<file path="src/rtl/uart_tx_arbiter.sv">
// Round-robin, message-granular arbiter sharing one UART TX byte port
// between several valid/ready byte streams, with a registered output slot.
module uart_tx_arbiter #(
  parameter  int REQUESTERS   = 2,
  parameter  int MAX_BURST    = 64,
  parameter  int IDLE_TIMEOUT = 1024,
  localparam int IW = (REQUESTERS > 1) ? $clog2(REQUESTERS) : 1
) (
  input  logic                    clk_i,
  input  logic                    reset_n_i,
  input  logic [REQUESTERS-1:0]   req_valid_i,
  input  logic [8*REQUESTERS-1:0] req_data_i,
  input  logic [REQUESTERS-1:0]   req_last_i,
  output logic [REQUESTERS-1:0]   req_ready_o,
  output logic [7:0]              tx_data_o,
  output logic                    tx_valid_o,
  input  logic                    tx_ready_i,
  output logic                    grant_valid_o,
  output logic [IW-1:0]           grant_id_o
);

  localparam int BW = $clog2(MAX_BURST + 1);
  localparam int TW = $clog2(IDLE_TIMEOUT + 1);
  localparam logic [BW-1:0] BURST_END = BW'(MAX_BURST - 1);
  localparam logic [TW-1:0] IDLE_END  = TW'(IDLE_TIMEOUT - 1);

  typedef enum logic {IDLE, GRANT} state_t;

  state_t        state;
  logic [IW-1:0] last_grant;
  logic [BW-1:0] burst_cnt;
  logic [TW-1:0] idle_cnt;
  logic          slot_free;
  logic          own_valid;
  logic          own_last;
  logic [7:0]    own_data;
  logic          accept;
  logic          found;
  logic [IW-1:0] winner;

  assign slot_free = !tx_valid_o || tx_ready_i;
  assign accept    = (state == GRANT) && slot_free && own_valid;

  always_comb begin
    own_valid   = 1'b0;
    own_last    = 1'b0;
    own_data    = 8'h00;
    req_ready_o = '0;
    for (int k = 0; k < REQUESTERS; k++) begin
      if (grant_id_o == IW'(k)) begin
        own_valid      = req_valid_i[k];
        own_last       = req_last_i[k];
        own_data       = req_data_i[8*k +: 8];
        req_ready_o[k] = (state == GRANT) && slot_free;
      end
    end
  end

  // Scan starts just after the previous owner so every port gets a turn.
  always_comb begin
    int idx;
    found  = 1'b0;
    winner = '0;
    idx    = 0;
    for (int i = 1; i <= REQUESTERS; i++) begin
      idx = int'(last_grant) + i;
      if (idx >= REQUESTERS) idx = idx - REQUESTERS;
      if (!found && req_valid_i[idx]) begin
        found  = 1'b1;
        winner = IW'(idx);
      end
    end
  end

  always_ff @(posedge clk_i or negedge reset_n_i) begin
    if (!reset_n_i) begin
      state         <= IDLE;
      tx_valid_o    <= 1'b0;
      tx_data_o     <= 8'h00;
      grant_valid_o <= 1'b0;
      grant_id_o    <= '0;
      last_grant    <= IW'(REQUESTERS - 1);
      burst_cnt     <= '0;
      idle_cnt      <= '0;
    end else begin
      if (accept) begin
        tx_data_o  <= own_data;
        tx_valid_o <= 1'b1;
      end else if (tx_ready_i) begin
        tx_valid_o <= 1'b0;
      end
      unique case (state)
        IDLE: begin
          if (found) begin
            state         <= GRANT;
            grant_id_o    <= winner;
            grant_valid_o <= 1'b1;
            burst_cnt     <= '0;
            idle_cnt      <= '0;
          end
        end
        GRANT: begin
          if (accept) begin
            burst_cnt <= burst_cnt + BW'(1);
            idle_cnt  <= '0;
            if (own_last || burst_cnt == BURST_END) begin
              state         <= IDLE;
              grant_valid_o <= 1'b0;
              last_grant    <= grant_id_o;
            end
          end else if (!own_valid) begin
            if (idle_cnt == IDLE_END) begin
              state         <= IDLE;
              grant_valid_o <= 1'b0;
              last_grant    <= grant_id_o;
            end else begin
              idle_cnt <= idle_cnt + TW'(1);
            end
          end
        end
      endcase
    end
  end

endmodule

</file>
<file path="config.mk">
export PLATFORM = ihp-sg13g2
export DESIGN_NAME = uart_tx_arbiter
export DESIGN_NICKNAME = d
export VERILOG_FILES = /design/src/rtl/uart_tx_arbiter.sv
export SDC_FILE = /design/constraint.sdc
export NUM_CORES = 1
export LEC_CHECK = 0
export BUFFER_PORTS_ARGS = -buffer_cell sg13g2_buf_2
export CAP_MARGIN = 15
export CORE_AREA = 18 18 100 103
export DETAILED_ROUTE_END_ITERATION = 7
export DIE_AREA = 0 0 118 121
export HOLD_SLACK_MARGIN = 0.1
export PLACE_DENSITY = 0.77
export SLEW_MARGIN = 20
export SYNTH_ARGS = -nofsm -noshare
export SYNTH_HDL_FRONTEND = slang
export SYNTH_SLANG_ARGS = --single-unit
</file>
<file path="constraint.sdc">
create_clock -name clk_i -period 2.3 [get_ports clk_i]
set_input_delay 0.115 -clock clk_i [delete_from_list [all_inputs] [get_ports clk_i]]
set_output_delay 0.115 -clock clk_i [all_outputs]
set_load 0.01 [all_outputs]
</file>
==> results.cfg, run 1 <==
[global_route]
grt.total_usage = 0.05421
first_global_vias = 1415
overflow = 0
grt_max_degree = 9
antenna_found_initial = 0
grt_pass1_wl_um = 8258

[clocking]
clk_pin_slew_ns = 0.03
tritoncts = built
postCtsSetupRepairBufs = 0
cts_sinks = 31
clock_latency_ns = 0.22
cts_resized = 0
postCtsHoldBufs = 1
ctsRootBufferMaster = buf_4
cts_max_path_buffers = 2
cts_max_level = 3
cts_made_buffers = 9

[setup_path]
worstPathArrival_ns = 1.77
r2r_slack_ns = 0.64
start_kind = flop
critPathKind = reg -> reg
required_ns = 2.40
endpoint_kind = flop
cp_max_fo = 7

[pwr]
power_leakage_nw = 223.1
internal_power_mw = 1.392
switching_power_mw = 0.5572
p_seq_frac = 0.559
ir_worst_vdd_uv = 4946
power.density_mw_per_mm2 = 567.0
pwr-share-clk = 0.136
p_comb_frac = 0.305
switching_share = 0.2858

[synthesis]
syn_area_mm2 = 0.002923
synthTopCellsByArea = dfrbpq_1 (52%), o21ai_1 (8.7%), a21oi_1 (6.8%)
ys_types = 26
ys.flop_type = dfrbpq_1
syn_avg_cell_area_um2 = 15.72
ys_ff_latch = 31
syn_nets = 209
yosysWarningCount = 1
synth.most_common_cell = dfrbpq_1
synth_area_leader_cell = dfrbpq_1
synth_commonest_cells = dfrbpq_1 (31), o21ai_1 (28), nand2_1 (23)
netlist_instances = 186
synth_top_area_frac = 0.5196
yosysSeqAreaShare = 0.5196

[detailed_routing]
first_pass_iters = 4
drc = 0
via_per_inst = 5.857
vias = 1394
wl_per_cell_um = 21.87
wl_um = 5206
drt_iter0_drc = 67
ant_nets = 0

[timing]
rsz0062_at_grt = no
clock.fmax_mhz = 600.9
setup_tns_ns = 0
finalSetupViolations = 0
relSlewSlack = 0.8662
hold_viol_final = 0
drv_fanout = 0
setup_ws_ns = 0.6359
finalClockSkew_ns = 0.002406
slew_viol_final = 0
tightest_slew_ns = 0.3355
post-route-period-util = 0.7235
fin_hold_ws_ns = 0.1117
fin_crit_ns = 1.664

[run]
max-cap-violations = 0

[floorplan]
num_rows = 22
core_mm2 = 0.006786
io_pins = 36
start_util = 0.4307
die_h_um = 121
num_tap_cells = 0
die_w_um = 118
dieArea_mm2 = 0.01428

[cells_and_area]
fillers = 413
fin_cells = 238
nNetsFinal = 262
post-route-util = 0.5067
drive_above_1_share = 0.1891
syn_to_final_growth_pct = 17.63
n_antenna_cell = 0

[placed_design]
numPortBuffers = 35
gp_congestion = 0.5015
dp_slack_ns = 0.6681
dpl.hpwl_um = 3982
dp_cells = 226

[run_status]
status = finished, final reports clean

[worst_hold_path]
worstHoldPathType = in -> reg
final timing paths:
check / cells after the start / to / start
worst min-delay path: 3 / tx_data_o[5] / req_data_i[5]
worst max-delay path: 6 / idle_cnt[4] / idle_cnt[0]
worst min register to register: 2 / idle_cnt[10] / idle_cnt[10]
max in group asynchronous: 3 / tx_data_o[0] / reset_n_i
min in group asynchronous: 1 / burst_cnt[3] / reset_n_i
worst max register to register: 6 / idle_cnt[4] / idle_cnt[0]
registers in the layout, indices dropped and copies added, names as in the netlist:
register       count
burst_cnt          7
last_grant         1
state              1
grant_valid_o      1
tx_data_o          8
grant_id_o         1
tx_valid_o         1
idle_cnt          11
worst max-delay path: stages, from the launching register on:
cell	delay, ns
dfrbpq_1	0.24
nand4_1	0.29
or4_1	0.29
a221oi_1	0.31
buf_1	0.22
a21o_1	0.10
a21o_1	0.10
per-layer routing:
metal	track usage	share of wire	routed length, um	vias up
Metal4	0	0.0086	45	0
Metal1	-	-	-	772
Metal2	0.1463	0.58	2995	606
Metal3	0.08016	0.42	2165	16
Metal5	0	0	0	-
per-stage QoR:
step                      cell area [um^2]  power (mW)
final                                 3438       1.949
after global routing                  3438       2.069
after CTS                             3422       1.960
after detailed placement              3270       1.691
after global placement                3270       1.675
after floorplan                       2923       1.477
cell usage in the layout, fill, tap and decap left out, types with 9 or more instances in the layout:
| master | n |
|---|---|
| a21oi_1 | 22 |
| and2_1 | 9 |
| buf_1 | 12 |
| buf_2 | 35 |
| buf_4 | 9 |
| dfrbpq_1 | 31 |
| inv_1 | 9 |
| nand2_1 | 23 |
| nor2_1 | 15 |
| o21ai_1 | 28 |
power by group through the flow:
stage	Sequential [mW]	Clock (mW)	Combinational (mW)
after floorplan	1.10	0	0.380
after global placement	1.09	0	0.584
after detailed placement	1.10	0	0.596
after CTS	1.09	0.273	0.598
after global routing	1.10	0.296	0.670
final	1.09	0.265	0.594
final cells by class:
type                            count  area, um^2  area share
Sequential cell                    31        1519      0.4417
Multi-Input combinational cell    140        1303      0.3789
Timing Repair Buffer               49       437.3      0.1272
Clock buffer                        9       130.6     0.03799
Inverter                            8       43.55     0.01266
Clock inverter                      1       5.443    0.001583
logic make-up (layout without fill, tap and decap cells):
group / Yosys count / count (layout) / synth area share
buffers and inverters: 15 / 67 / 0.03476
muxes: 3 / 3 / 0.01862
and+or+nand+nor: 78 / 78 / 0.2315
AOI/OAI and AO/OA: 57 / 57 / 0.1856
xor gates and xnor gates: 2 / 2 / 0.009932
DFF: 31 / 31 / 0.5196
Power figures use the tool's default switching activity.
==> run 2, diff against run 1 <==
- PLACE_DENSITY: 0.77 -> 0.8
- clock period: 2.3 -> 1.4 ns (I/O delays scaled with it)
==> run 2 against run 1 <==
Clock power increased by 64%; via count up 4.2%; first-iteration DRC count grew 40%; die area stayed put; setup slack lost 0.53 ns; worst hold slack hardly changed; highest routed layer unchanged; critical endpoint is now burst_cnt[1]; sequential cell count did not move; design area rose by 5.9%.
==> results.cfg, run 2 (synthesis results as in run 1) <==
[setup_path]
cpMostUsedCell = a22oi_1
endpoint_kind = flop
critPathKind = in -> reg
slowest_delay_ns = 0.36
cp_max_fo = 8
slowest_stage = dlygate4sd3_1
crit_chain = dlygate4sd3_1, buf_2, mux2_1, a22oi_1, o21ai_1, a22oi_1, inv_1
required_ns = 1.50
worstPathArrival_ns = 1.40
r2r_slack_ns = 0.12
start_kind = primary input

[cells_and_area]
n_antenna_cell = 0
top_register = idle_cnt
nNetsFinal = 277
reg.largest.list = idle_cnt (11), tx_data_o (8), burst_cnt (7)
drive_above_1_share = 0.1818
layout_common_cells = buf_2 (36), dfrbpq_1 (31), o21ai_1 (28), nand2_1 (23), a21oi_1 (22)
largest_reg_flops = 11
syn_to_final_growth_pct = 24.52
final_common_cell = buf_2

[timing]
fin_crit_ns = 1.299
relSlewSlack = 0.8436
setup_ws_ns = 0.1011
finalClockSkew_ns = 0.004810
hold_viol_final = 0
slew_viol_final = 0
rsz0062_at_grt = no
fin_hold_ws_ns = 0.1114
finalSetupViolations = 0
tightest_slew_ns = 0.3920
setup_tns_ns = 0
clock.fmax_mhz = 769.9
post-route-period-util = 0.9278
drv_fanout = 0

[run_status]
status = finished, final reports clean

[detailed_routing]
via_per_inst = 5.739
wl_per_cell_um = 21.78
first_pass_iters = 4
drc = 0
routed-wl-metal4_um = 113
wl_um = 5511
wl_metal3_um = 2135
drt_iter0_drc = 94
wl_metal2_um = 3262
ant_nets = 0
vias = 1452

[floorplan]
die_h_um = 121
core_mm2 = 0.006786
num_tap_cells = 0
io_pins = 36
dieArea_mm2 = 0.01428
die_w_um = 118
num_rows = 22
start_util = 0.4307

[clocking]
ctsRootBufferMaster = buf_4
clock_latency_ns = 0.21
clk_pin_slew_ns = 0.04
postCtsSetupRepairBufs = 0
cts_sinks = 31
tritoncts = built
cts_max_level = 3
cts_made_buffers = 9
cts_max_path_buffers = 2

[global_route]
grt_pass1_wl_um = 9000
grt_max_degree = 9
first_global_vias = 1500
antenna_found_initial = 0
grt.total_usage = 0.05742
overflow = 0

[pwr]
power_leakage_nw = 218.6
switching_power_mw = 0.9432
pwr-share-clk = 0.132
total_power_mw = 3.274
power.density_mw_per_mm2 = 899.4
internal_power_mw = 2.330
switching_share = 0.2881
p_comb_frac = 0.322
p_seq_frac = 0.546
ir_worst_vdd_uv = 5319

[placed_design]
dp_slack_ns = 0.07477
numPortBuffers = 35
gp_congestion = 0.4859
dpl.hpwl_um = 4094

[worst_hold_path]
worstHoldPathType = in -> reg

[run]
max-cap-violations = 0
-- run 2: worst paths after layout --
| check | from | to | depth (start not counted) |
|---|---|---|---|
| min | req_data_i[11] | tx_data_o[3] | 4 |
| min reg2reg | burst_cnt[5] | burst_cnt[5] | 1 |
| max | req_valid_i[1] | burst_cnt[1] | 7 |
| max reg2reg | grant_id_o | tx_data_o[6] | 6 |
| max in group asynchronous | reset_n_i | tx_data_o[6] | 3 |
| min in group asynchronous | reset_n_i | last_grant | 2 |
-- run 2: per-stage QoR --
step / utilization / cell area (um^2) / std cells
floorplan: - / 2923 / 186
global placement: 0.4872 / 3306 / 231
detailed placement: 0.4872 / 3306 / 231
CTS: 0.5337 / 3622 / 252
global route: 0.5364 / 3640 / 253
finish: 0.5364 / 3640 / 253
-- run 2: power by group through the flow --
| stage | logic [mW] | registers, mW | clock network, mW |
|---|---|---|---|
| CTS | 1.05 | 1.79 | 0.442 |
| global placement | 0.984 | 1.79 | 0 |
| floorplan | 0.624 | 1.80 | 0 |
| finish | 1.05 | 1.79 | 0.434 |
| global route | 1.18 | 1.82 | 0.480 |
| detailed placement | 1.00 | 1.80 | 0 |
-- run 2: worst max-delay path: cells and delay by family --
kind | cells | cell delay (ns)
AO/OA/AOI/OAI | 3 | 0.62
multiplexers | 1 | 0.21
buffers and inverters | 3 | 0.51
-- run 2: final cells by class --
type                       count  area (um^2)
timing repair buffer          64        638.7
clock buffer                   9        130.6
fill                         380         3146
sequential                    31         1519
inverter                       8        43.55
multi-input combinational    140         1303
clock inverter                 1        5.443
-- run 2: per-layer routing --
layer	global-route usage	part of all wire
Metal3	0.07791	0.39
Metal2	0.1646	0.59
Metal4	0	0.021
Metal5	0	0
-- run 2: timing repair --
item	CTS	global route
hold buffers	11	1
endpoints found under the hold margin	12	1
resized for setup	0	1
endpoints found under the setup margin	0	3
==> run 3, diff against run 2 <==
- REMOVE_ABC_BUFFERS: not set -> 1
==> run 3 against run 2 <==
Fmax decreased by 0.92%; design area hardly changed; register-to-register slack got worse by 0.03 ns; critical endpoint is now last_grant; critical path depth is 1 lower; cell count is the same; critical path type is now reg -> reg; utilization about the same; routed wire length grew 4.2%; largest power group unchanged; largest cell class unchanged; global-route usage increased by 0.058 points.
==> results.cfg, run 3 (synthesis results as in run 1) <==
[timing]
rsz0062_at_grt = no
tightest_slew_ns = 0.3189
post-route-period-util = 0.9364
finalSetupViolations = 0
hold_viol_final = 0
drv_fanout = 0
finalClockSkew_ns = 0.005050
slew_viol_final = 0
relSlewSlack = 0.8728
clock.fmax_mhz = 762.8
setup_tns_ns = 0
fin_crit_ns = 1.311

[floorplan]
core_mm2 = 0.006786
die_w_um = 118
start_util = 0.4307
num_rows = 22
die_h_um = 121
io_pins = 36
num_tap_cells = 0
dieArea_mm2 = 0.01428

[detailed_routing]
drc = 0
drt_iter0_drc = 51
wl_um = 5744
wl_per_cell_um = 22.70
first_pass_iters = 4
via_per_inst = 6.043
vias = 1529
ant_nets = 0

[cells_and_area]
drive_above_1_share = 0.1779
final_common_cell = buf_2
n_antenna_cell = 0
nNetsFinal = 277
reg.largest.list = idle_cnt (11), tx_data_o (8), burst_cnt (7)
post-route-util = 0.5361
design_area_mm2 = 0.003638
layout_common_cells = buf_2 (35), dfrbpq_1 (31), o21ai_1 (28), nand2_1 (23), a21oi_1 (22)
syn_to_final_growth_pct = 24.46
largest_reg_flops = 11
top_register = idle_cnt

[clocking]
clk_pin_slew_ns = 0.04
clock_latency_ns = 0.22
cts_sinks = 31
cts_made_buffers = 9
cts_max_level = 3
ctsRootBufferMaster = buf_4
tritoncts = built
cts_max_path_buffers = 2

[pwr]
power.density_mw_per_mm2 = 895.4
total_power_mw = 3.257
power_leakage_nw = 218.1
ir_worst_vdd_uv = 7169

[global_route]
grt_pass1_wl_um = 9050
grt.total_usage = 0.05801
grt_max_degree = 9
overflow = 0
first_global_vias = 1475
antenna_found_initial = 0

[placed_design]
numPortBuffers = 35
dpl.hpwl_um = 4250
detailed_place.area_mm2 = 0.003306
gp_congestion = 0.4715

[run_status]
status = finished, final reports clean

[setup_path]
start_kind = flop
required_ns = 1.50
endpoint_kind = flop
critPathKind = reg -> reg
cp_max_fo = 5
worstPathArrival_ns = 1.41

[worst_hold_path]
worstHoldPathType = in -> reg

[run]
max-cap-violations = 0
==> run 3: changes by cell type in the layout (fill, tap and decap cells not counted) <==
cell   delta
buf_2     -1
buf_1     +1
==> run 3: per-layer routing <==
| metal | track usage | vias up | wire length [um] |
|---|---|---|---|
| Metal5 | 0 | - | 1 |
| Metal4 | 0 | 2 | 104 |
| Metal3 | 0.09218 | 39 | 2414 |
| Metal2 | 0.1477 | 684 | 3223 |
| Metal1 | - | 804 | - |
==> run 3: metrics by stage <==
step                worst slack (ns)  std cells  hold slack (ns)
floorplan                   -0.09408        179           0.1670
global placement              0.1940        231           0.2681
detailed placement            0.1160        231           0.2683
CTS                           0.1093        253           0.1019
global route                0.008279        253           0.1085
finish                       0.08910        253           0.1141
==> run 3: where the power goes <==
group / internal, mW / switching (mW)
registers: 1.64 / 0.153
logic: 0.443 / 0.584
clock network: 0.237 / 0.202
total: 2.32 / 0.938
==> run 3: what timing repair did <==
| item | in CTS | in global routing |
|---|---|---|
| hold buffers | 12 | 0 |
| setup buffers | 0 | 0 |
| gates resized for setup | 0 | 0 |
| hold endpoints to repair | 11 | 0 |
==> run 3: layout make-up <==
type | instances | area, um^2
Timing Repair Buffer | 64 | 636.9
Clock inverter | 1 | 5.443
Clock buffer | 9 | 130.6
Multi-Input combinational cell | 140 | 1303
Inverter | 8 | 43.55
Sequential cell | 31 | 1519
Fill cell | 376 | 3148
==> run 3: worst max-delay path, stage by stage (launching register included) <==
cell and delay (ns):
dfrbpq_1 0.23, nand4_1 0.15, buf_1 0.15, nor2_1 0.18, a21oi_1 0.13, nor3_1 0.17, mux2_1 0.20
==> run 3: path summary, 6_finish.rpt <==
| kind | startpoint | slack, ns | cells past startpoint | end |
|---|---|---|---|---|
| worst max-delay path | idle_cnt[1] | 0.09 | 6 | last_grant |
| worst min-delay path | req_data_i[14] | 0.11 | 4 | tx_data_o[6] |
| worst max register to register | idle_cnt[1] | 0.09 | 6 | last_grant |
| worst min register to register | idle_cnt[10] | 0.28 | 2 | idle_cnt[10] |
| max in group asynchronous | reset_n_i | 0.55 | 4 | tx_data_o[3] |
| min in group asynchronous | reset_n_i | 0.44 | 2 | idle_cnt[3] |
